This run uses the ASAP7 PDK with modified .lib files. The gates' delay, capacitance and power values were changed, so the results differ from those of the original ASAP7. The other PDK files (.lef, .gds, wire RC) are unchanged.

## config.mk

```make
export PLATFORM = asap7
export DESIGN_NAME = cap1188_i2c_target
export DESIGN_NICKNAME = d
export VERILOG_FILES = /design/src/rtl/cap1188_pkg.sv /design/src/rtl/i2c_line_filter.sv /design/src/rtl/cap1188_i2c_target.sv
export SDC_FILE = /design/constraint.sdc
export NUM_CORES = 1
export LEC_CHECK = 0
export ABC_AREA = 1
export BC_NLDM_LIB_FILES = /design/modified/asap7sc7p5t_AO_RVT_FF_nldm_211120.lib /design/modified/asap7sc7p5t_INVBUF_RVT_FF_nldm_220122.lib /design/modified/asap7sc7p5t_OA_RVT_FF_nldm_211120.lib /design/modified/asap7sc7p5t_SIMPLE_RVT_FF_nldm_211120.lib /design/modified/asap7sc7p5t_SEQ_RVT_FF_nldm_220123.lib
export BUFFER_PORTS_ARGS = -buffer_cell BUFx2_ASAP7_75t_R
export CAP_MARGIN = 20
export CORE_UTILIZATION = 57
export CORNER = BC
export CTS_CLUSTER_DIAMETER = 5
export CTS_CLUSTER_SIZE = 30
export DETAILED_ROUTE_END_ITERATION = 10
export PLACE_DENSITY = 0.87
export SLEW_MARGIN = 10
export SYNTH_ARGS = -nofsm -noshare
export SYNTH_HDL_FRONTEND = slang
export SYNTH_SLANG_ARGS = --single-unit
```

## constraint.sdc

```tcl
# times in ps, capacitances in fF
create_clock -name clk_50 -period 370 [get_ports clk_50]
set_clock_uncertainty 5 [all_clocks]
set_input_delay 0 -clock clk_50 [delete_from_list [all_inputs] [get_ports clk_50]]
set_output_delay 0 -clock clk_50 [all_outputs]
set_load 5 [all_outputs]
```

## src/rtl/cap1188_pkg.sv

```systemverilog
// Shared constants and FSM encoding for the CAP1188 I2C target emulation.
`timescale 1ns/1ps
package cap1188_pkg;

  localparam logic [6:0] DEFAULT_DEV_ADDR   = 7'h28;
  localparam logic [7:0] DEFAULT_PRODUCT_ID = 8'h50;
  localparam logic [7:0] DEFAULT_MFG_ID     = 8'h5D;
  localparam logic [7:0] DEFAULT_REVISION   = 8'h83;

  localparam logic [7:0] REG_MAIN_CTRL    = 8'h00;
  localparam logic [7:0] REG_INPUT_STATUS = 8'h03;
  localparam logic [7:0] REG_PRODUCT_ID   = 8'hFD;
  localparam logic [7:0] REG_MFG_ID       = 8'hFE;
  localparam logic [7:0] REG_REVISION     = 8'hFF;

  localparam int unsigned NUM_RW_REGS = 16;

  typedef enum logic [2:0] {
    ST_IDLE,
    ST_ADDR,
    ST_ADDR_ACK,
    ST_WR_BYTE,
    ST_WR_ACK,
    ST_RD_BYTE,
    ST_RD_ACK,
    ST_IGNORE
  } i2c_state_t;

endpackage

```

## src/rtl/i2c_line_filter.sv

```systemverilog
// 2-FF synchronizer for one I2C line; optional 3-sample stable filter
// when I2C_TGT_GLITCH_FILTER_EN is defined.
`timescale 1ns/1ps
module i2c_line_filter (
  input  logic clk_50,
  input  logic reset_n,
  input  logic line_in,
  output logic line_out
);

  // Idle I2C bus is high, so everything resets to 1.
  logic [1:0] sync;

  always_ff @(posedge clk_50 or negedge reset_n) begin
    if (!reset_n) sync <= '1;
    else          sync <= {sync[0], line_in};
  end

`ifdef I2C_TGT_GLITCH_FILTER_EN
  logic [2:0] hist;
  logic       stable;

  always_ff @(posedge clk_50 or negedge reset_n) begin
    if (!reset_n) begin
      hist   <= '1;
      stable <= 1'b1;
    end else begin
      hist <= {hist[1:0], sync[1]};
      if (hist == 3'b000 || hist == 3'b111) stable <= hist[0];
    end
  end

  assign line_out = stable;
`else
  assign line_out = sync[1];
`endif

endmodule

```

## src/rtl/cap1188_i2c_target.sv

```systemverilog
// CAP1188 register-interface I2C target. Build option: I2C_TGT_GLITCH_FILTER_EN
// enables a 3-sample glitch filter on SCL/SDA inside i2c_line_filter.
`timescale 1ns/1ps
module cap1188_i2c_target
  import cap1188_pkg::*;
#(
  parameter logic [6:0] DEV_ADDR   = DEFAULT_DEV_ADDR,
  parameter logic [7:0] PRODUCT_ID = DEFAULT_PRODUCT_ID,
  parameter logic [7:0] MFG_ID     = DEFAULT_MFG_ID,
  parameter logic [7:0] REVISION   = DEFAULT_REVISION
) (
  input  logic       clk_50,
  input  logic       reset_n,
  input  logic       scl_in,
  input  logic       sda_in,
  output logic       sda_out,
  input  logic [7:0] touch_status,
  output logic       wr_strobe,
  output logic [7:0] wr_addr,
  output logic [7:0] wr_data,
  output logic [7:0] main_ctrl,
  output logic       busy
);

  logic scl_f, sda_f, scl_q, sda_q;

  i2c_line_filter u_scl_filter (.clk_50(clk_50), .reset_n(reset_n), .line_in(scl_in), .line_out(scl_f));
  i2c_line_filter u_sda_filter (.clk_50(clk_50), .reset_n(reset_n), .line_in(sda_in), .line_out(sda_f));

  always_ff @(posedge clk_50 or negedge reset_n) begin
    if (!reset_n) begin
      scl_q <= 1'b1;
      sda_q <= 1'b1;
    end else begin
      scl_q <= scl_f;
      sda_q <= sda_f;
    end
  end

  logic scl_rise, scl_fall, start_det, stop_det;
  assign scl_rise  = scl_f & ~scl_q;
  assign scl_fall  = ~scl_f & scl_q;
  assign start_det = scl_f & scl_q & sda_q & ~sda_f;
  assign stop_det  = scl_f & scl_q & ~sda_q & sda_f;

  i2c_state_t state;
  logic [3:0] bit_cnt;
  logic [7:0] shreg;
  logic [7:0] ptr;
  logic       rw;
  logic       first_byte;
  logic       ack_phase;
  logic [7:0] regs [NUM_RW_REGS];
  logic [7:0] rd_val;
  logic [7:0] byte_in;
  logic       wr_ok;

  assign byte_in   = {shreg[6:0], sda_f};
  assign wr_ok     = (ptr < 8'(NUM_RW_REGS)) && (ptr != REG_INPUT_STATUS);
  assign main_ctrl = regs[REG_MAIN_CTRL[3:0]];

  always_comb begin
    rd_val = '0;
    if (ptr < 8'(NUM_RW_REGS)) begin
      rd_val = (ptr == REG_INPUT_STATUS) ? touch_status : regs[ptr[3:0]];
    end else begin
      case (ptr)
        REG_PRODUCT_ID: rd_val = PRODUCT_ID;
        REG_MFG_ID:     rd_val = MFG_ID;
        REG_REVISION:   rd_val = REVISION;
        default:        rd_val = '0;
      endcase
    end
  end

  // ack_phase marks that the ACK bit is already on the bus, so the next
  // SCL fall is the 9th one and ends the acknowledge slot.
  always_ff @(posedge clk_50 or negedge reset_n) begin
    if (!reset_n) begin
      state      <= ST_IDLE;
      bit_cnt    <= '0;
      shreg      <= '0;
      ptr        <= '0;
      rw         <= 1'b0;
      first_byte <= 1'b0;
      ack_phase  <= 1'b0;
      sda_out    <= 1'b1;
      busy       <= 1'b0;
      wr_strobe  <= 1'b0;
      wr_addr    <= '0;
      wr_data    <= '0;
      for (int unsigned i = 0; i < NUM_RW_REGS; i++) regs[i] <= '0;
    end else begin
      wr_strobe <= 1'b0;
      if (stop_det) begin
        state     <= ST_IDLE;
        sda_out   <= 1'b1;
        busy      <= 1'b0;
        bit_cnt   <= '0;
        ack_phase <= 1'b0;
      end else if (start_det) begin
        state     <= ST_ADDR;
        sda_out   <= 1'b1;
        bit_cnt   <= '0;
        ack_phase <= 1'b0;
      end else begin
        case (state)
          ST_IDLE: ;
          ST_ADDR: begin
            if (scl_rise) begin
              shreg   <= byte_in;
              bit_cnt <= bit_cnt + 4'd1;
              if (bit_cnt == 4'd7) begin
                bit_cnt <= '0;
                rw      <= sda_f;
                if (shreg[6:0] == DEV_ADDR) begin
                  state      <= ST_ADDR_ACK;
                  busy       <= 1'b1;
                  first_byte <= 1'b1;
                end else begin
                  state <= ST_IGNORE;
                  busy  <= 1'b0;
                end
              end
            end
          end
          ST_ADDR_ACK, ST_WR_ACK: begin
            if (scl_fall) begin
              if (!ack_phase) begin
                ack_phase <= 1'b1;
                sda_out   <= 1'b0;
              end else begin
                ack_phase <= 1'b0;
                bit_cnt   <= '0;
                if (state == ST_ADDR_ACK && rw) begin
                  shreg   <= rd_val;
                  sda_out <= rd_val[7];
                  ptr     <= ptr + 8'd1;
                  state   <= ST_RD_BYTE;
                end else begin
                  sda_out <= 1'b1;
                  state   <= ST_WR_BYTE;
                end
              end
            end
          end
          ST_WR_BYTE: begin
            if (scl_rise) begin
              shreg   <= byte_in;
              bit_cnt <= bit_cnt + 4'd1;
              if (bit_cnt == 4'd7) begin
                bit_cnt <= '0;
                state   <= ST_WR_ACK;
                if (first_byte) begin
                  first_byte <= 1'b0;
                  ptr        <= byte_in;
                end else begin
                  if (wr_ok) regs[ptr[3:0]] <= byte_in;
                  wr_strobe <= 1'b1;
                  wr_addr   <= ptr;
                  wr_data   <= byte_in;
                  ptr       <= ptr + 8'd1;
                end
              end
            end
          end
          ST_RD_BYTE: begin
            if (scl_rise) begin
              bit_cnt <= bit_cnt + 4'd1;
            end else if (scl_fall) begin
              if (bit_cnt == 4'd8) begin
                sda_out <= 1'b1;
                bit_cnt <= '0;
                state   <= ST_RD_ACK;
              end else begin
                shreg   <= {shreg[6:0], 1'b0};
                sda_out <= shreg[6];
              end
            end
          end
          ST_RD_ACK: begin
            if (scl_rise) begin
              if (sda_f) begin
                state <= ST_IGNORE;
                busy  <= 1'b0;
              end else begin
                ack_phase <= 1'b1;
              end
            end else if (scl_fall && ack_phase) begin
              ack_phase <= 1'b0;
              shreg     <= rd_val;
              sda_out   <= rd_val[7];
              ptr       <= ptr + 8'd1;
              state     <= ST_RD_BYTE;
            end
          end
          ST_IGNORE: ;
          default: state <= ST_IDLE;
        endcase
      end
    end
  end

endmodule

```

## asap7_excerpts/config.mk

```make
# Excerpt of asap7/config.mk
# The design's config.mk overrides what is set with ?=.
export DONT_USE_CELLS          = *x1p*_ASAP7* *xp*_ASAP7*
export DONT_USE_CELLS          += SDF* ICG*
export IO_PLACER_H             ?= M4
export IO_PLACER_V             ?= M5
export PLACE_DENSITY ?= 0.60
export MIN_ROUTING_LAYER       ?= M2
export MIN_CLK_ROUTING_LAYER   ?= M4
export MAX_ROUTING_LAYER       ?= M7
```

## asap7_excerpts/tech.lef

```lef
# Excerpt of asap7/lef/asap7_tech_1x_201209.lef
LAYER M2
  TYPE ROUTING ;
  DIRECTION HORIZONTAL ;
  WIDTH 0.018 ;
  PITCH 0.045 0.036 ;
END M2
LAYER M3
  TYPE ROUTING ;
  DIRECTION VERTICAL ;
  PITCH 0.036 ;
  WIDTH 0.018 ;
END M3
LAYER M4
  TYPE ROUTING ;
  DIRECTION HORIZONTAL ;
  PITCH 0.048 ;
  WIDTH 0.024 ;
END M4
LAYER M5
  TYPE ROUTING ;
  DIRECTION VERTICAL ;
  PITCH 0.048 ;
  WIDTH 0.024 ;
END M5
LAYER M6
  TYPE ROUTING ;
  DIRECTION HORIZONTAL ;
  PITCH 0.064 ;
  WIDTH 0.032 ;
END M6
LAYER M7
  TYPE ROUTING ;
  DIRECTION VERTICAL ;
  PITCH 0.064 ;
  WIDTH 0.032 ;
  TYPE ROUTING ;
  DIRECTION VERTICAL ;
END M7
# Excerpt of asap7/lef/asap7sc7p5t_28_R_1x_220121a.lef
SITE asap7sc7p5t
  CLASS CORE ;
  SIZE 0.054 BY 0.270 ;
END asap7sc7p5t
```

## asap7_excerpts/setRC.tcl

```tcl
# Excerpt of asap7/setRC.tcl
# Resistance in kohm and capacitance in fF, per um of wire. Final timing uses extracted values instead.
set_layer_rc -layer M2 -resistance 4.62311E-02 -capacitance 1.84542E-01
set_layer_rc -layer M3 -resistance 3.63251E-02 -capacitance 1.53955E-01
set_layer_rc -layer M4 -resistance 2.03083E-02 -capacitance 1.89434E-01
set_layer_rc -layer M5 -resistance 1.93005E-02 -capacitance 1.71593E-01
set_layer_rc -layer M6 -resistance 1.18619E-02 -capacitance 1.76146E-01
set_layer_rc -layer M7 -resistance 1.25311E-02 -capacitance 1.47030E-01
set_wire_rc -signal -resistance 3.23151E-02 -capacitance 1.73323E-01
set_wire_rc -clock -resistance 5.13971E-02 -capacitance 1.44549E-01
```

## asap7_excerpts/modified/cells.lib

```liberty
/* modified .lib (not the original values) */
/* An excerpt, not the whole library; the values are the modified ones that the flow read. It holds,
   for a selection of cell families, the type with the most total area after synthesis of the first
   run. Some cells of the worst setup path after layout of the first run are included. Some of that
   path's arcs have their delay table, with only the index points near the path's slews and loads.
   Where several tables fit an arc's edges, the slowest sets its delay; tables that set no delay on
   this path are left out. Further tables are examples, with their first few index points only. All
   files have the units and conditions of the first. Other cells, attributes and tables are omitted.
   */
/* /design/modified/asap7sc7p5t_AO_RVT_FF_nldm_211120.lib (modified) */
library (asap7sc7p5t_AO_RVT_FF_nldm_211120) {
  delay_model : table_lookup;
  capacitive_load_unit (1,ff);
  leakage_power_unit : "1pW";
  time_unit : "1ps";
  voltage_unit : "1V";
  nom_voltage : 0.77;
  lu_table_template (delay_template_7x7_x1) {
    variable_1 : input_net_transition;
    variable_2 : total_output_net_capacitance;
  }
  cell (AO21x1_ASAP7_75t_R) {
    area : 0.08748;
    leakage_power () {
      value : 81.1949;
    }
    pin (Y) {
      direction : output;
      function : "(A1 * A2) + (B)";
      max_capacitance : 46.08;
      timing () {
        related_pin : "A1";
        timing_sense : positive_unate;
        timing_type : combinational;
        cell_rise (delay_template_7x7_x1) {
          index_1 ("5, 10");
          index_2 ("0.72, 1.44");
          values ( \
            "15.8741, 18.8025", \
            "17.0044, 19.9376" \
          );
        }
      }
    }
    pin (A1) {
      direction : input;
      capacitance : 0.632408;
    }
    pin (A2) {
      direction : input;
      capacitance : 0.646856;
    }
    pin (B) {
      direction : input;
      capacitance : 0.647152;
    }
  }
}
/* /design/modified/asap7sc7p5t_INVBUF_RVT_FF_nldm_220122.lib (modified) */
library (asap7sc7p5t_INVBUF_RVT_FF_nldm_211120) {
  lu_table_template (delay_template_7x7_x1) {
    variable_1 : input_net_transition;
    variable_2 : total_output_net_capacitance;
  }
  cell (BUFx2_ASAP7_75t_R) {
    area : 0.0729;
    leakage_power () {
      value : 111.333;
    }
    pin (Y) {
      direction : output;
      function : "A";
      max_capacitance : 92.16;
    }
    pin (A) {
      direction : input;
      capacitance : 0.565501;
    }
  }
  cell (BUFx3_ASAP7_75t_R) {
    area : 0.08748;
    pin (Y) {
      direction : output;
      function : "A";
      max_capacitance : 92.16;
      timing () {
        related_pin : "A";
        timing_sense : positive_unate;
        timing_type : combinational;
        cell_fall (delay_template_7x7_x1) {
          index_1 ("20, 40, 80, 160");
          index_2 ("2.88, 5.76");
          values ( \
            "28.2764, 32.4299", \
            "35.4861, 39.8238", \
            "45.5917, 50.1764", \
            "59.4332, 64.4845" \
          );
        }
      }
    }
    pin (A) {
      direction : input;
      capacitance : 0.679643;
    }
  }
  cell (INVx1_ASAP7_75t_R) {
    area : 0.04374;
    leakage_power () {
      value : 25.1145;
    }
    pin (Y) {
      direction : output;
      function : "!A";
      max_capacitance : 46.08;
    }
    pin (A) {
      direction : input;
      capacitance : 0.977714;
    }
  }
  cell (INVx3_ASAP7_75t_R) {
    area : 0.0729;
    pin (Y) {
      direction : output;
      function : "!A";
      max_capacitance : 92.16;
      timing () {
        related_pin : "A";
        timing_sense : negative_unate;
        timing_type : combinational;
        cell_rise (delay_template_7x7_x1) {
          index_1 ("10, 20, 40");
          index_2 ("2.88, 5.76");
          values ( \
            "9.41708, 12.9394", \
            "12.3119, 16.9324", \
            "16.4593, 22.6768" \
          );
        }
      }
    }
    pin (A) {
      direction : input;
      capacitance : 2.80201;
    }
  }
}
/* /design/modified/asap7sc7p5t_OA_RVT_FF_nldm_211120.lib (modified) */
library (asap7sc7p5t_OA_RVT_FF_nldm_211120) {
  lu_table_template (delay_template_7x7_x1) {
    variable_1 : input_net_transition;
    variable_2 : total_output_net_capacitance;
  }
  power_lut_template (power_template_7x7_x1) {
    variable_1 : input_transition_time;
    variable_2 : total_output_net_capacitance;
  }
  cell (OAI21x1_ASAP7_75t_R) {
    area : 0.11664;
    leakage_power () {
      value : 137.362;
    }
    pin (Y) {
      direction : output;
      function : "(!A1 * !A2) + (!B)";
      max_capacitance : 46.08;
      timing () {
        related_pin : "B";
        timing_sense : negative_unate;
        timing_type : combinational;
        when : "(!A1 * A2)";
        cell_fall (delay_template_7x7_x1) {
          index_1 ("10, 20, 40, 80");
          index_2 ("0.72, 1.44");
          values ( \
            "7.3949, 8.89889", \
            "9.18644, 11.152", \
            "11.4999, 14.066", \
            "14.436, 17.6418" \
          );
        }
      }
      internal_power () {
        related_pin : "B";
        when : "(!A1 * A2)";
        rise_power (power_template_7x7_x1) {
          index_1 ("5, 10");
          index_2 ("0.72, 1.44");
          values ( \
            "0.600764, 0.61238", \
            "0.586846, 0.593856" \
          );
        }
      }
    }
    pin (A1) {
      direction : input;
      capacitance : 1.20203;
    }
    pin (A2) {
      direction : input;
      capacitance : 1.04655;
    }
    pin (B) {
      direction : input;
      capacitance : 1.33752;
    }
  }
}
/* /design/modified/asap7sc7p5t_SIMPLE_RVT_FF_nldm_211120.lib (modified) */
library (asap7sc7p5t_SIMPLE_RVT_FF_nldm_250407) {
  lu_table_template (delay_template_7x7) {
    variable_1 : input_net_transition;
    variable_2 : total_output_net_capacitance;
  }
  power_lut_template (power_template_7x7) {
    variable_1 : input_transition_time;
    variable_2 : total_output_net_capacitance;
  }
  cell (AND2x2_ASAP7_75t_R) {
    area : 0.08748;
    cell_leakage_power : 99.6146;
    leakage_power () {
      value : 99.6146;
    }
    pin (Y) {
      direction : output;
      function : "(A * B)";
      max_capacitance : 92.16;
      timing () {
        related_pin : "A";
        timing_sense : positive_unate;
        timing_type : combinational;
        cell_rise (delay_template_7x7) {
          index_1 ("5, 10, 20");
          index_2 ("1.44, 2.88");
          values ( \
            "20.5237, 24.038", \
            "21.8936, 25.4045", \
            "24.3384, 27.868" \
          );
        }
      }
    }
    pin (A) {
      direction : input;
      capacitance : 0.701253;
    }
    pin (B) {
      direction : input;
      capacitance : 0.715494;
    }
  }
  cell (NAND2x1_ASAP7_75t_R) {
    area : 0.08748;
    cell_leakage_power : 108.804;
    leakage_power () {
      value : 108.804;
    }
    pin (Y) {
      direction : output;
      function : "(!A) + (!B)";
      max_capacitance : 46.08;
      timing () {
        related_pin : "B";
        timing_sense : negative_unate;
        timing_type : combinational;
        cell_rise (delay_template_7x7) {
          index_1 ("80, 160, 320");
          index_2 ("1.44, 2.88");
          values ( \
            "23.0692, 30.6842", \
            "32.0535, 42.1948", \
            "46.3585, 59.5284" \
          );
        }
      }
      internal_power () {
        related_pin : "B";
        rise_power (power_template_7x7) {
          index_1 ("5, 10");
          index_2 ("0.72, 1.44, 2.88");
          values ( \
            "0.266762, 0.291657, 0.314435", \
            "0.243302, 0.264902, 0.290024" \
          );
        }
      }
    }
    pin (A) {
      direction : input;
      capacitance : 1.17609;
    }
    pin (B) {
      direction : input;
      capacitance : 1.1778;
    }
  }
  cell (NOR2x1_ASAP7_75t_R) {
    area : 0.08748;
    cell_leakage_power : 35.3221;
    leakage_power () {
      value : 35.3221;
    }
    pin (Y) {
      direction : output;
      function : "(!A * !B)";
      max_capacitance : 46.08;
    }
    pin (A) {
      direction : input;
      capacitance : 1.34001;
    }
    pin (B) {
      direction : input;
      capacitance : 1.35815;
    }
  }
  cell (NOR2x2_ASAP7_75t_R) {
    area : 0.1458;
    pin (Y) {
      direction : output;
      function : "(!A * !B)";
      max_capacitance : 92.16;
      timing () {
        related_pin : "A";
        timing_sense : negative_unate;
        timing_type : combinational;
        cell_rise (delay_template_7x7) {
          index_1 ("10, 20, 40");
          index_2 ("2.88, 5.76");
          values ( \
            "14.2381, 19.6169", \
            "16.9975, 22.9669", \
            "20.7321, 27.8766" \
          );
        }
      }
    }
    pin (A) {
      direction : input;
      capacitance : 2.59322;
    }
    pin (B) {
      direction : input;
      capacitance : 2.73869;
    }
  }
  cell (OR5x1_ASAP7_75t_R) {
    area : 0.11664;
    cell_leakage_power : 75.0222;
    leakage_power () {
      value : 75.0222;
    }
    pin (Y) {
      direction : output;
      function : "(A) + (B) + (C) + (D) + (E)";
      max_capacitance : 46.08;
      timing () {
        related_pin : "C";
        timing_sense : positive_unate;
        timing_type : combinational;
        cell_fall (delay_template_7x7) {
          index_1 ("40, 80, 160");
          index_2 ("11.52, 23.04");
          values ( \
            "70.8198, 99.4871", \
            "76.7802, 105.576", \
            "86.1518, 115.175" \
          );
        }
      }
    }
    pin (A) {
      direction : input;
      capacitance : 0.60138;
    }
    pin (B) {
      direction : input;
      capacitance : 0.553827;
    }
    pin (C) {
      direction : input;
      capacitance : 0.551702;
    }
    pin (D) {
      direction : input;
      capacitance : 0.552133;
    }
    pin (E) {
      direction : input;
      capacitance : 0.595348;
    }
  }
  cell (TIEHIx1_ASAP7_75t_R) {
    area : 0.04374;
    cell_leakage_power : 0.916737;
    leakage_power () {
      value : 0.916737;
    }
    pin (H) {
      direction : output;
      function : "1";
    }
  }
  cell (XOR2x2_ASAP7_75t_R) {
    area : 0.16038;
    cell_leakage_power : 250.775;
    leakage_power () {
      value : 250.775;
    }
    pin (Y) {
      direction : output;
      function : "(A * !B) + (!A * B)";
      max_capacitance : 92.16;
      timing () {
        related_pin : "A";
        timing_sense : non_unate;
        timing_type : combinational;
        cell_rise (delay_template_7x7) {
          index_1 ("5, 10");
          index_2 ("1.44, 2.88");
          values ( \
            "28.3998, 31.5782", \
            "30.2038, 33.3873" \
          );
        }
      }
    }
    pin (A) {
      direction : input;
      capacitance : 1.2647;
    }
    pin (B) {
      direction : input;
      capacitance : 1.37381;
    }
  }
}
/* /design/modified/asap7sc7p5t_SEQ_RVT_FF_nldm_220123.lib (modified) */
library (asap7sc7p5t_SEQ_RVT_FF_nldm_220123) {
  lu_table_template (delay_template_7x7) {
    variable_1 : input_net_transition;
    variable_2 : total_output_net_capacitance;
  }
  power_lut_template (passive_power_template_7x1) {
    variable_1 : input_transition_time;
  }
  cell (DFFASRHQNx1_ASAP7_75t_R) {
    area : 0.37908;
    leakage_power () {
      value : 240.245;
    }
    pin (QN) {
      direction : output;
      function : "IQN";
      max_capacitance : 46.08;
      timing () {
        related_pin : "CLK";
        timing_sense : non_unate;
        timing_type : rising_edge;
        cell_fall (delay_template_7x7) {
          index_1 ("20, 40");
          index_2 ("2.88, 5.76, 11.52");
          values ( \
            "84.8245, 100.812, 126.596", \
            "91.6929, 107.693, 133.493" \
          );
        }
      }
    }
    pin (CLK) {
      direction : input;
      capacitance : 0.644035;
      internal_power () {
        when : "(!D * !RESETN * !SETN * !QN)";
        rise_power (passive_power_template_7x1) {
          index_1 ("5, 10, 20");
          values ( \
            "0.411435, 0.405482, 0.399716" \
          );
        }
      }
    }
    pin (D) {
      direction : input;
      capacitance : 0.797989;
    }
    pin (RESETN) {
      direction : input;
      capacitance : 1.02772;
    }
    pin (SETN) {
      direction : input;
      capacitance : 1.49051;
    }
    ff (IQN,IQNN) {
      clear : "!SETN";
      clocked_on : "CLK";
      next_state : "!D";
      preset : "!RESETN";
    }
  }
}
```

Results with the modified .lib:
**Word-level counts from Yosys, hierarchy flattened**

Index checks and enable logic that the tools add are counted.

- Flip-flop bits (word level): 178
- Input bits: 12
- Output and inout bits: 27
- Word-level logic and storage cells: 221

- Add/sub/neg operators: 2
- Magnitude comparators: 3
- Eq/ne operators: 50
- Multiplexer cells: 94
- Bitwise operators: 15
- Reductions and logical operators: 25

Operator list:

| cell | count |
|---|---|
| 128-bit bitwise mux | 1 |
| 8-bit 2-to-1 mux | 13 |
| 7-bit 2-to-1 mux | 9 |
| 3-bit 2-to-1 mux | 16 |
| 8-bit case mux with 3 select lines | 2 |
| 4-bit inequality test (second input constant) | 11 |
| 4-bit 2-to-1 mux | 9 |
| 1-bit 2-to-1 mux | 35 |
| 8-bit binary-select mux with 4-bit select | 1 |
| 8-bit demux with 4-bit select | 1 |
| 7-bit case mux with 4 select lines | 1 |
| 2-bit inequality test (second input constant) | 13 |
| 8-bit == test (second input constant) | 3 |
| 12-bit AND reduction | 2 |
| 6-bit AND reduction | 4 |
| 5-bit inequality test (second input constant) | 4 |
| 3-bit case mux with 5 select lines | 1 |
| 4-bit case mux with 3 select lines | 1 |
| 10-bit AND reduction | 1 |
| 5-bit nonzero test | 2 |
| 3-bit == test (second input constant) | 3 |
| 3-bit inequality test (second input constant) | 3 |
| 8-bit by 1-bit adder with 8-bit output (second input constant) | 1 |
| 8-bit by 2-bit == test with 1-bit output (second input constant) | 1 |
| other kinds (29) | 51 |

**Depth between registers and ports, before layout**

Gate-level depths: netlist of the first run.

- Depth after elaboration: 12
- Gate-level depth with buffers: 13
- Mapped depth without buffers: 12

**Hierarchy**

A second synthesis of the first run with hierarchy kept.

- Cells, all modules: 1117
- Area, all modules: 153.600 µm²

By module, submodules not included:

| module | instances | cells an instance | area each (µm²) | seq. area each (µm²) |
|---|---|---|---|---|
| cap1188_i2c_target | 1 | 1107 | 151.763 | 62.927 |
| i2c_line_filter | 2 | 5 | 0.919 | 0.758 |

**Worst setup path after synthesis of the first run**

Ideal clock, no wire load.

- Path type: flip-flop to flip-flop
- From: reg state[2]
- To: reg ptr[1]
- Library setup time: 25.1 ps
- Arrival time: 331.6 ps
- Data required time: 339.9 ps
- Slack: 8.3 ps
- Stages on the path, launching flop included: 13
- Path buffers: 2
- Period minus slack after synthesis: 361.7 ps
- Path through: DFFASRHQNx1 > INVx4 > NAND2x1 > INVx2 > NAND2x2 > NOR2x2 > NOR2x1 > NAND2x1 > OR2x2 > BUFx4f > OR2x2 > BUFx6f > OAI21x1

- Longest elaborated chain between the ends: 4
- Elaborated cells on any way between the ends: 16
- Those cells by class: eq/ne (11); mux (1); reduce/logical (4)

Ends and longest elaborated chain:

| item | line | source |
|---|---|---|
| start: declaration | cap1188_i2c_target.sv:46 | `i2c_state_t state;` |
| start signal: assignment | cap1188_i2c_target.sv:80 | `state <= ST_IDLE;` |
| start signal: assignment | cap1188_i2c_target.sv:96 | `state <= ST_IDLE;` |
| start signal: assignment | cap1188_i2c_target.sv:102 | `state <= ST_ADDR;` |
| 3-bit by 2-bit == test with 1-bit output or 3-bit == test (tied branches) | cap1188_i2c_target.sv:107, cap1188_i2c_target.sv:135 |  |
| 2-bit OR reduction or 1-bit logical AND (tied branches) | cap1188_i2c_target.sv:107, cap1188_i2c_target.sv:135 |  |
| 2-bit inequality test (no source line) or 3-bit nonzero test (tied branches) | - |  |
| 10-bit AND reduction (no source line) | - |  |
| end signal: assignment | cap1188_i2c_target.sv:138 | `ptr <= ptr + 8'd1;` |
| end signal: assignment | cap1188_i2c_target.sv:156 | `ptr <= byte_in;` |
| end signal: assignment | cap1188_i2c_target.sv:162 | `ptr <= ptr + 8'd1;` |
| end: declaration | cap1188_i2c_target.sv:49 | `logic [7:0] ptr;` |

Parallel ways exist; a longest one is shown, timed or not.
A chain may end at the register's enable or synchronous reset.

**Worst setup path in the final report of the first run**

- From: reg state[0]
- To: reg regs[8] in the netlist's numbering

- Longest elaborated chain between the ends: 2

Ends and longest elaborated chain:

| item | line | source |
|---|---|---|
| 3-bit by 2-bit == test with 1-bit output | cap1188_i2c_target.sv:107 | `case (state)` |
| 7-bit AND reduction (no source line) | - |  |
| end signal: indexed assignment | cap1188_i2c_target.sv:158 | `if (wr_ok) regs[ptr[3:0]] <= byte_in;` |
| end: declaration | cap1188_i2c_target.sv:53 | `logic [7:0] regs [NUM_RW_REGS];` |

Every way passes these cells.

**The excerpt's cells in the synthesized netlist of the first run**

Instances and area:

| library cell | count | area of all instances (µm²) |
|---|---|---|
| DFFASRHQNx1 | 170 | 64.444 |
| OAI21x1 | 201 | 23.445 |
| NAND2x1 | 210 | 18.371 |
| INVx1 | 207 | 9.054 |
| AO21x1 | 46 | 4.024 |
| BUFx2 | 41 | 2.989 |
| NOR2x1 | 30 | 2.624 |
| OR5x1 | 15 | 1.750 |
| BUFx3 | 11 | 0.962 |
| XOR2x2 | 5 | 0.802 |
| AND2x2 | 9 | 0.787 |
| NOR2x2 | 4 | 0.583 |
| INVx3 | 3 | 0.219 |
| TIEHIx1 | 1 | 0.044 |
| types not in the excerpt (23) | 170 | 22.789 |
| all cells | 1123 | 152.886 |

**Slew, load and delay along the final worst setup path of the first run**

Loads are pin plus wire capacitance. Wire resistance can move a delay away from a plain table lookup.

- Path type: flip-flop to flip-flop
- Launch clock arrival: 103.2 ps

Arcs:

| library cell | timing arc | edge in and out | wire delay to the input (ps) | slew at the input (ps) | fanout | load (fF) | arc delay (ps) | arrival at the output (ps) |
|---|---|---|---|---|---|---|---|---|
| DFFASRHQNx1 | CLK to QN | rise to fall | 0.0 | 23.2 | 4 | 3.89 | 91.4 | 194.6 |
| BUFx3 | A to Y | fall to fall | 0.2 | 54.5 | 2 | 3.42 | 39.9 | 234.7 |
| NOR2x2 | A to Y | fall to rise | 0.2 | 16.4 | 2 | 3.68 | 17.4 | 252.4 |
| NAND2x2 | B to Y | rise to fall | 0.5 | 27.4 | 5 | 8.61 | 18.3 | 271.1 |
| INVx3 | A to Y | fall to rise | 1.0 | 28.4 | 2 | 3.20 | 14.6 | 286.6 |
| NAND2x2 | B to Y | rise to fall | 0.2 | 17.6 | 16 | 14.82 | 21.7 | 308.5 |
| OR5x1 | C to Y | fall to fall | 2.4 | 46.8 | 16 | 20.80 | 92.3 | 403.2 |
| NAND2x1 | B to Y | fall to rise | 5.5 | 124.8 | 1 | 1.53 | 28.6 | 437.3 |
| OAI21x1 | B to Y | rise to fall | 0.1 | 32.3 | 1 | 1.06 | 11.7 | 449.1 |

- Arrival time: 449.2 ps
- Data required time: 455.1 ps
- Slack: 5.9 ps

Results with the modified .lib:
==> results of run 1 <==
[cells in the mapped netlist, drive strengths merged]
master,number
AO32,1
AND2,9
OR2,9
INV,219
AO21,46
NAND2,213
OA22,13
AO22,1
TIEHI,1
OR4,6
AOI211,1
OR3,4
XOR2,5
AND4,2
OA211,1
NAND3,15
AOI21,4
OA31,1
AND3,4
OAI22,40
NOR2,34
OAI21,201
BUF,85
AOI22,2
OA21,21
DFFASRHQN,170
OR5,15
[state kept, by name, indices dropped and copies added (netlist names)]
signal and count:
sda_out 1, ptr 8, ack_phase 1, regs 112, rw 1, shreg 7, state 3, wr_addr 8
sda_q 1, u_sda_filter.sync 2, wr_data 8, bit_cnt 4, main_ctrl 8, scl_q 1, busy 1, first_byte 1
wr_strobe 1, u_scl_filter.sync 2
[power by group]
part	internal, mW	switching (mW)	total (mW)	leakage [nW]
clock	0.590	0.356	0.945	6.50
sequential	0.583	0.0508	0.634	21.8
combinational	0.591	0.925	1.52	83.4
total	1.76	1.33	3.09	112
[kinds of logic after synthesis]
logic type	synth area share (%)
DFF	42.2
xor gates and xnor gates	0.525
and+or+nand+nor	19.1
other	0.0286
buffers and inverters	12.7
AOI/OAI and AO/OA	25.4
[layer usage]
| metal | up-vias | track usage, % | wire (um) |
|---|---|---|---|
| M5 | 0 | 2.28 | 65 |
| M2 | 5794 | 25.5 | 930 |
| M7 | - | 0 | 0 |
| M3 | 831 | 23.8 | 1620 |
| M6 | 0 | 0 | 0 |
| M1 | 3876 | - | - |
| M4 | 76 | 2.54 | 433 |
[timing repair]
item	4_1_cts	5_1_grt
pin swaps	0	1
setup buffers	3	1
endpoints found under the hold margin	180	0
setup endpoints to repair	6	28
hold buffers	52	0
[cell type report]
cell class	count	share of cell area, %
sequential	170	37.4
timing repair buffer	144	6.94
clock inverter	12	0.753
tap	120	2.03
inverter	219	5.72
multi-input combinational	648	40.1
clock buffer	20	2.72
tie	170	4.32
[worst max-delay path, cell delays in order, from the launching register on]
cell and delay [ps]:
DFFASRHQNx1 91, BUFx3 40, NOR2x2 17, NAND2x2 18, INVx3 15, NAND2x2 22
OR5x1 92, NAND2x1 29, OAI21x1 12
[final timing paths]
check,to,startpoint,depth (start not counted)
min in group asynchronous,first_byte,reset_n,7
max in group asynchronous,regs[113],reset_n,8
min,shreg[1],touch_status[1],10
max,regs[8],state[0],8
max reg2reg,regs[8],state[0],8
min reg2reg,u_scl_filter.sync[1],u_scl_filter.sync[0],1
[per-stage QoR]
stage	cells	hold WS, ps	worst slack, ps	setup TNS (ps)	utilization [%]
2_1_floorplan	1292	-47.8	8.26	0	-
3_3_place_gp	1415	-2.91	5.53	0	61.3
3_5_place_dp	1415	-3.54	1.26	0	61.3
4_1_cts	1502	5.48	3.05	0	65.1
5_1_grt	1503	6.16	-1.38	-7.23	65.2
6_report	1503	8.51	5.89	0	65.2
==> results.toml, run 1 <==
[status]
status = "finished clean"

[clock_network]
tritoncts = "built"
numClockSinks = 170
clk_root_buffer_cell = "BUFx4"
numCtsBuffers = 17
number_of_buffers_between_clock_root_and_the_deepest_sink = 2
ctsHtreeMaxLevel = 4
worst_skew_pair.late_latency_ps = 104
clk_pin_slew_worst_paths_ps = 23

[pwr]
post-layout-total-power_mw = 3.10
ir_worst_vdd_mv = 8.93
power.density_nw_per_um2 = 18000
power_leakage_nw = 112

[die]
ports_placed_on_the_boundary = 39
row_count = 60
die_h_um = 18.4
floorplan.core_area_um2 = 264
floorplan.die_area_um2 = 338
die_w_um = 18.4
floorplan.initialDensity_pct = 57.9

[layout]
finalNetCount = 1382
layout.cells.most_common = "NAND2x1"
highest_count_cells_in_the_layout_ignoring_fill_and_taps = "210 x NAND2x1, 205 x INVx1, 201 x OAI21x1"
post_route_cells_drive_above_1_share_pct = 19.2
layout.filler_cells = 1245
flow.area_growth_from_synthesis_pct = 12.7
final-seq-area_um2 = 64.4
multi_input_logic_area_um2 = 69.1
final_area_um2 = 172
antenna-diode-count = 0

[timing]
slew_of_the_pin_with_the_lowest_slew_margin_ps = 164
slew_violations = 0
slew-limit-headroom_pct = 48.7
min_period_over_period_pct = 98.4
setup_violations = 0
final_worst_path_period_need_ps = 364
clock.fmax_ghz = 2.75
final-hold-violation-count = 0

[yosys]
synth_largest_area_cell = "DFFASRHQNx1"
mapped_cells = 1123
synth_sequential_area_ratio_pct = 42.2
synth.lib_cells_used.distinct = 37
synth.top_cell.area_share_pct = 42.2
ys_warn_count = 1
syn_area_um2 = 153
synthesis.area_per_instance_um2 = 0.136
synth.ff_latch_count = 170
netlist_top_cells_area = "DFFASRHQNx1 42%, OAI21x1 15%, NAND2x1 12%"

[global_route]
grt_util_all_layers_pct = 11.1
grt_max_degree = 68
grt_remaining_overflow = 0
grt_first_pass_wirelength_mm = 4.90
first_global_vias = 9695

[detailed_routing]
drtPass1Iterations = 4
via_count = 10600
route.final.wire_length_mm = 3.05
drt_first_iter_violations = 171
detail-route-antenna-nets = 0
avgViaCountPerCell = 7.04
mean_routed_wirelength_per_cell_um = 2.03
post-route-drc-count = 0

[worst_setup_path]
timing.reg2reg.setup_slack_ps = 6
data_required_time_at_the_worst_endpoint_ps = 455
data_arrival_at_the_endpoint_of_the_critical_path_ps = 449
setup.worst_path.class = "reg2reg"
timing.critical_path.from_type = "flip-flop"
critical_path.endpoint_type = "flip-flop"
critical_path_peak_fanout = 16

[job]
timing.max_cap.violations = 0

[placed_design]
placed_cell_area_um2 = 162
gpl.final_weighted_congestion = 0.592
buffer_ports.inserted = 38
dp_hpwl_mm = 2.13

[hold_path]
hold_path_class = "in2reg"
(Power assumes the default switching activity.)
==> run 2: changes to the inputs <==
--- a/config.mk
+++ b/config.mk
@@ -14,8 +14,11 @@
 export CTS_CLUSTER_DIAMETER = 5
 export CTS_CLUSTER_SIZE = 30
 export DETAILED_ROUTE_END_ITERATION = 10
-export PLACE_DENSITY = 0.87
+export PLACE_DENSITY = 0.79
+export SETUP_SLACK_MARGIN = 40.0
 export SLEW_MARGIN = 10
 export SYNTH_ARGS = -nofsm -noshare
 export SYNTH_HDL_FRONTEND = slang
+export SYNTH_HIERARCHICAL = 1
+export SYNTH_MINIMUM_KEEP_SIZE = 0
 export SYNTH_SLANG_ARGS = --single-unit
Results with the modified .lib:
==> run 2 against run 1 <==
  * Non-clock buffer count is 79 higher
  * Total power is 8.6% higher
  * Routed wire length grew 11%
  * Synthesized cell count decreased by 0.53%
  * First-iteration DRC count increased by 27%
==> results.toml, run 2 <==
[yosys]
synthesis.area_per_instance_um2 = 0.138
synthArstFlopShare_pct = 100
synth.lib_cells_used.distinct = 32
synth_ff_type = "DFFASRHQNx1"
synth_largest_area_cell = "DFFASRHQNx1"
synth.ff_latch_count = 170
synth.top_cell.area_share_pct = 42.0
ys_warn_count = 34
mapped_cells = 1117
netlist_top_cells_area = "DFFASRHQNx1 42%, OAI21x1 15%, NAND2x1 12%"
most_used_standard_cells_in_the_synthesized_netlist = "203 x NAND2x1, 199 x OAI21x1, 192 x INVx1"
synth_most_common_cell = "NAND2x1"
synth_sequential_area_ratio_pct = 42.0
syn_area_um2 = 154

[worst_setup_path]
startpoint = "state[2]"
setup.worst_path.class = "reg2reg"
critical_path.endpoint_type = "flip-flop"
crit-reg2reg-launch = "state[2]"
data_required_time_at_the_worst_endpoint_ps = 458
cpPeakStageDelay_ps = 71
timing.critical_path.from_type = "flip-flop"
most_common_cell_type_on_the_critical_path = "NAND2x2"
critPathSlowestCell = "DFFASRHQNx1"
critical_path_peak_fanout = 7
worst_r2r_endpoint = "regs[2]"
r2r.worst_path.cells = 15
data_arrival_at_the_endpoint_of_the_critical_path_ps = 440
timing.reg2reg.setup_slack_ps = 17
crit_path_cell_trace = "BUFx3 > INVx5 > NOR2x2 > NAND2x2 > INVx3 > NAND2x2 > INVx2 > NAND2x2 > INVx3 > NAND2x2 > INVx3 > NAND2x2 > BUFx6f > BUFx3 > OAI21x1"

[job]
timing.max_cap.violations = 0

[detailed_routing]
drt_first_iter_violations = 217
post-route-drc-count = 0
mean_routed_wirelength_per_cell_um = 2.15
avgViaCountPerCell = 7.06
detail-route-antenna-nets = 0
route.final.wire_length_mm = 3.39
drtPass1Iterations = 4
via_count = 11100

[hold_path]
hold_path_class = "in2reg"
hold_path_end = "shreg[2]"
worst_hold_path.num_cells = 10
hold_path.startpoint = "touch_status[2]"

[die]
row_count = 60
floorplan.die_area_um2 = 339
die_h_um = 18.4
ports_placed_on_the_boundary = 39
floorplan.initialDensity_pct = 57.9
floorplan.core_area_um2 = 265
die_w_um = 18.4

[layout]
finalNetCount = 1454
post_route_cells_drive_above_1_share_pct = 31.3
antenna-diode-count = 0
layout.filler_cells = 1199
layout.cells.most_common = "OAI21x1"
top_register = "regs"
flow.area_growth_from_synthesis_pct = 23.7
highest_count_cells_in_the_layout_ignoring_fill_and_taps = "199 x OAI21x1, 187 x INVx1, 170 x DFFASRHQNx1, 170 x TIEHIx1, 106 x NAND2x2"
largest_reg_flops = 112

[clock_network]
worst_skew_pair.late_latency_ps = 105
tritoncts = "built"
clk_pin_slew_worst_paths_ps = 28
numClockSinks = 170
clk_root_buffer_cell = "BUFx4"
numCtsBuffers = 17
number_of_buffers_between_clock_root_and_the_deepest_sink = 2
ctsHtreeMaxLevel = 4

[timing]
slew_violations = 0
final_worst_path_period_need_ps = 353
hold-worst-slack_ps = 3.78
min_period_over_period_pct = 95.3
setup_violations = 0
finalSetupTns_ps = 0
final-hold-violation-count = 0
final_critical_path_setup_slack_ps = 17.5
clock.fmax_ghz = 2.84
slew-limit-headroom_pct = 35.3
slew_of_the_pin_with_the_lowest_slew_margin_ps = 207
grt_setup_unrepaired = "yes"

[pwr]
ir_worst_vdd_mv = 12.9
share_clk_of_total_power_pct = 25.8
power.density_nw_per_um2 = 17700
power.sequential.fraction_pct = 19.2
netSwitchingFraction_pct = 43.0
switching_power_mw = 1.44
comb_power_share_pct = 55.0
power_leakage_nw = 149
cell_internal_pwr_mw = 1.92
post-layout-total-power_mw = 3.36

[placed_design]
gpl.final_weighted_congestion = 0.572
dp_hpwl_mm = 2.12
place_ws_ps = 16.9
buffer_ports.inserted = 38

[status]
status = "finished clean"

[global_route]
grt_max_degree = 65
grt_util_all_layers_pct = 11.8
grt_first_pass_wirelength_mm = 5.18
first_global_vias = 9705
grt_remaining_overflow = 0
run 2: cell families (layout without fill, tap and decap cells):
group / after synthesis / in the layout / synth area share (%)
buffers and inverters: 291 / 461 / 12.3
XOR/XNOR: 6 / 6 / 0.626
AND/OR/NAND/NOR: 323 / 324 / 20.2
AO/OA/AOI/OAI: 324 / 324 / 24.8
other: 3 / 170 / 0.0854
flip-flops: 170 / 170 / 42.0
run 2: what timing repair did:
action / 4_1_cts / 5_1_grt
setup buffers: 25 / 31
endpoints found under the hold margin: 180 / 0
cloned: 14 / 1
endpoints found under the setup margin: 148 / 161
hold buffers: 53 / 0
pin swaps: 72 / 55
run 2: worst max-delay path by stage:
stage                    end  slack, ps
finish               regs[2]         17
global route         regs[5]          8
CTS                  regs[3]         25
detailed placement  shreg[2]         17
global placement    shreg[2]         19
floorplan            regs[7]          8
run 2: routing by layer:
| layer | GRT usage (%) | vias to the layer above | wire length [um] |
|---|---|---|---|
| M1 | - | 4010 | - |
| M3 | 24.2 | 903 | 1770 |
| M2 | 29.6 | 6159 | 1120 |
| M6 | 0 | 0 | 0 |
| M5 | 1.86 | 0 | 40 |
| M7 | 0 | - | 0 |
| M4 | 2.26 | 46 | 463 |
run 2: critical path: cells and delay by family (launching register included):
kind | cells | cell delay (ps)
buffers and inverters | 8 | 156
AND/OR/NAND/NOR | 6 | 91
AO/OA/AOI/OAI | 1 | 7
flip-flops | 1 | 71
run 2: area by class of cell:
| type | instances | area [um^2] | area share [%] |
|---|---|---|---|
| repair buffers | 223 | 21.7 | 11.4 |
| well taps | 120 | 3.50 | 1.84 |
| inverters | 206 | 9.46 | 4.98 |
| multi-input cells | 654 | 77.2 | 40.7 |
| clock buffers | 18 | 3.81 | 2.00 |
| clock inverters | 14 | 2.41 | 1.27 |
| tie cells | 170 | 7.44 | 3.91 |
| flip-flops and latches | 170 | 64.4 | 33.9 |
run 2: power by group through the flow:
stage | clock network [mW] | registers (mW) | logic, mW
final | 0.868 | 0.646 | 1.85
after global routing | 0.893 | 0.649 | 1.90
after CTS | 0.868 | 0.650 | 1.63
after detailed placement | 0 | 0.667 | 1.47
after global placement | 0 | 0.667 | 1.46
after floorplan | 0 | 0.641 | 1.31
run 2: per-stage QoR:
| step | instance area (um^2) | cells | util, % |
|---|---|---|---|
| 6_report | 190 | 1575 | 71.7 |
| 5_1_grt | 190 | 1575 | 71.7 |
| 4_1_cts | 184 | 1543 | 69.5 |
| 3_5_place_dp | 167 | 1419 | 62.9 |
| 3_3_place_gp | 167 | 1419 | 62.9 |
| 2_1_floorplan | 164 | 1284 | - |
==> run 3: changes to the inputs <==
--- a/config.mk
+++ b/config.mk
@@ -15,6 +15,7 @@
 export CTS_CLUSTER_SIZE = 30
 export DETAILED_ROUTE_END_ITERATION = 10
 export PLACE_DENSITY = 0.79
+export RECOVER_POWER = 100
 export SETUP_SLACK_MARGIN = 40.0
 export SLEW_MARGIN = 10
 export SYNTH_ARGS = -nofsm -noshare
Results with the modified .lib:
==> run 3 against run 2 <==
  * The run now ends with slew limit unresolved
  * Register-to-register slack got worse by 4 ps
  * Via count increased by 0.20%
  * Total power decreased by 0.80%
  * Sequential cell count unchanged
  * Critical path depth decreased by 6
  * Global-route usage unchanged
  * Clock-buffer cell count unchanged
  * Routed wire length increased by 0.59%
  * Worst hold slack got worse by 0.11 ps
  * Combinational power about the same
  * Largest power group unchanged
==> results.toml, run 3 (same netlist as run 2, synthesis figures left out) <==
[layout]
layout.cells.most_common = "OAI21x1"
highest_count_cells_in_the_layout_ignoring_fill_and_taps = "199 x OAI21x1, 190 x INVx1, 170 x DFFASRHQNx1, 170 x TIEHIx1, 163 x NAND2x1"
flow.area_growth_from_synthesis_pct = 20.9
finalNetCount = 1454
largest_reg_flops = 112
top_register = "regs"
postLayoutCoreUtil_pct = 70.1
antenna-diode-count = 0
final-seq-area_um2 = 64.4
final_area_um2 = 186
layout.filler_cells = 1256
post_route_cells_drive_above_1_share_pct = 26.9
multi_input_logic_area_um2 = 73.7
fin_cells = 1575

[placed_design]
buffer_ports.inserted = 38
placed_cell_area_um2 = 167
dpl.cell_count = 1419
place_ws_ps = 16.9
gpl.final_weighted_congestion = 0.572
dp_hpwl_mm = 2.12

[worst_setup_path]
timing.critical_path.from_type = "flip-flop"
critical_path_peak_fanout = 8
setup.worst_path.class = "reg2reg"
data_arrival_at_the_endpoint_of_the_critical_path_ps = 439
data_required_time_at_the_worst_endpoint_ps = 453
critical_path.endpoint_type = "flip-flop"

[pwr]
power.sequential.fraction_pct = 19.4
switching_power_mw = 1.43
power_leakage_nw = 139
netSwitchingFraction_pct = 42.8
comb_power_share_pct = 54.6
share_clk_of_total_power_pct = 26.0
post-layout-total-power_mw = 3.34
cell_internal_pwr_mw = 1.91
ir_worst_vdd_mv = 13.0
power.density_nw_per_um2 = 18000

[status]
violations_in_the_final_reports = "slew limit"
status = "finished, violations left"

[detailed_routing]
via_count = 11100
route.final.wire_length_mm = 3.41
avgViaCountPerCell = 7.07
mean_routed_wirelength_per_cell_um = 2.17
drt_first_iter_violations = 215
detail-route-antenna-nets = 0
drtPass1Iterations = 4
post-route-drc-count = 0

[timing]
min_period_over_period_pct = 96.2
slew_violations = 65
final_worst_path_period_need_ps = 356
slew_of_the_pin_with_the_lowest_slew_margin_ps = 444
final-hold-violation-count = 0
grt_setup_unrepaired = "yes"
setup_violations = 0
clock.fmax_ghz = 2.81
hold-worst-slack_ps = 3.67
slew-limit-headroom_pct = -38.7
finalSetupTns_ps = 0
final_critical_path_setup_slack_ps = 13.9

[die]
die_w_um = 18.4
floorplan.core_area_um2 = 265
die_h_um = 18.4
row_count = 60
floorplan.die_area_um2 = 339
ports_placed_on_the_boundary = 39
floorplan.initialDensity_pct = 57.9

[clock_network]
numClockSinks = 170
worst_skew_pair.late_latency_ps = 104
ctsHtreeMaxLevel = 4
numCtsBuffers = 17
clk_root_buffer_cell = "BUFx4"
clk_pin_slew_worst_paths_ps = 27
number_of_buffers_between_clock_root_and_the_deepest_sink = 2
tritoncts = "built"

[hold_path]
hold_path_class = "in2reg"

[job]
timing.max_cap.violations = 0

[global_route]
grt_max_degree = 65
grt_remaining_overflow = 0
first_global_vias = 9705
grt_util_all_layers_pct = 11.8
grt_first_pass_wirelength_mm = 5.18
==> run 3: final cells by class <==
cell class	instances	area share, %
multi-input combinational	654	39.7
sequential	170	34.7
timing repair buffer	223	11.4
inverter	206	5.06
tie	170	4.00
clock buffer	18	2.05
tap	120	1.88
clock inverter	14	1.30
==> run 3: path summary, 6_finish.rpt <==
kind / slack [ps] / end / cells after the start / start
worst max-delay path: 14 / bit_cnt[1] / 9 / state[0]
worst min-delay path: 4 / shreg[2] / 10 / touch_status[2]
worst max register to register: 14 / bit_cnt[1] / 9 / state[0]
worst min register to register: 54 / u_scl_filter/sync[1] / 1 / u_scl_filter/sync[0]
max in group asynchronous: 53 / regs[33] / 8 / reset_n
min in group asynchronous: 36 / main_ctrl[4] / 7 / reset_n
==> run 3: timing repair <==
item | CTS | global route
endpoints found under the setup margin | 148 | 161
setup buffers | 25 | 31
cloned | 14 | 1
endpoints found under the hold margin | 180 | 0
hold buffers | 53 | 0
pin swaps | 72 | 55
==> run 3: routing by layer <==
metal  wire, um  vias up  track usage (%)
M2         1130     6199             29.6
M7            0        -                0
M5           43        0             1.86
M3         1780      884             24.2
M4          467       47             2.26
M6            0        0                0
M1            -     4010                -
==> run 3: worst max-delay path: stages (launching register included) <==
cell         delay, ps
DFFASRHQNx1        101
BUFx2               53
NAND3x2             24
OAI21x1             22
BUFx6f              29
INVx1               14
AND2x4              22
OAI21x1              8
NAND2x1             33
OA21x2              25
==> run 3: power by group through the flow <==
| stage | combinational, mW | clock [mW] | sequential (mW) |
|---|---|---|---|
| floorplan | 1.31 | 0 | 0.641 |
| global route | 1.87 | 0.893 | 0.649 |
| global placement | 1.46 | 0 | 0.667 |
| finish | 1.82 | 0.867 | 0.646 |
| CTS | 1.63 | 0.868 | 0.650 |
| detailed placement | 1.47 | 0 | 0.667 |
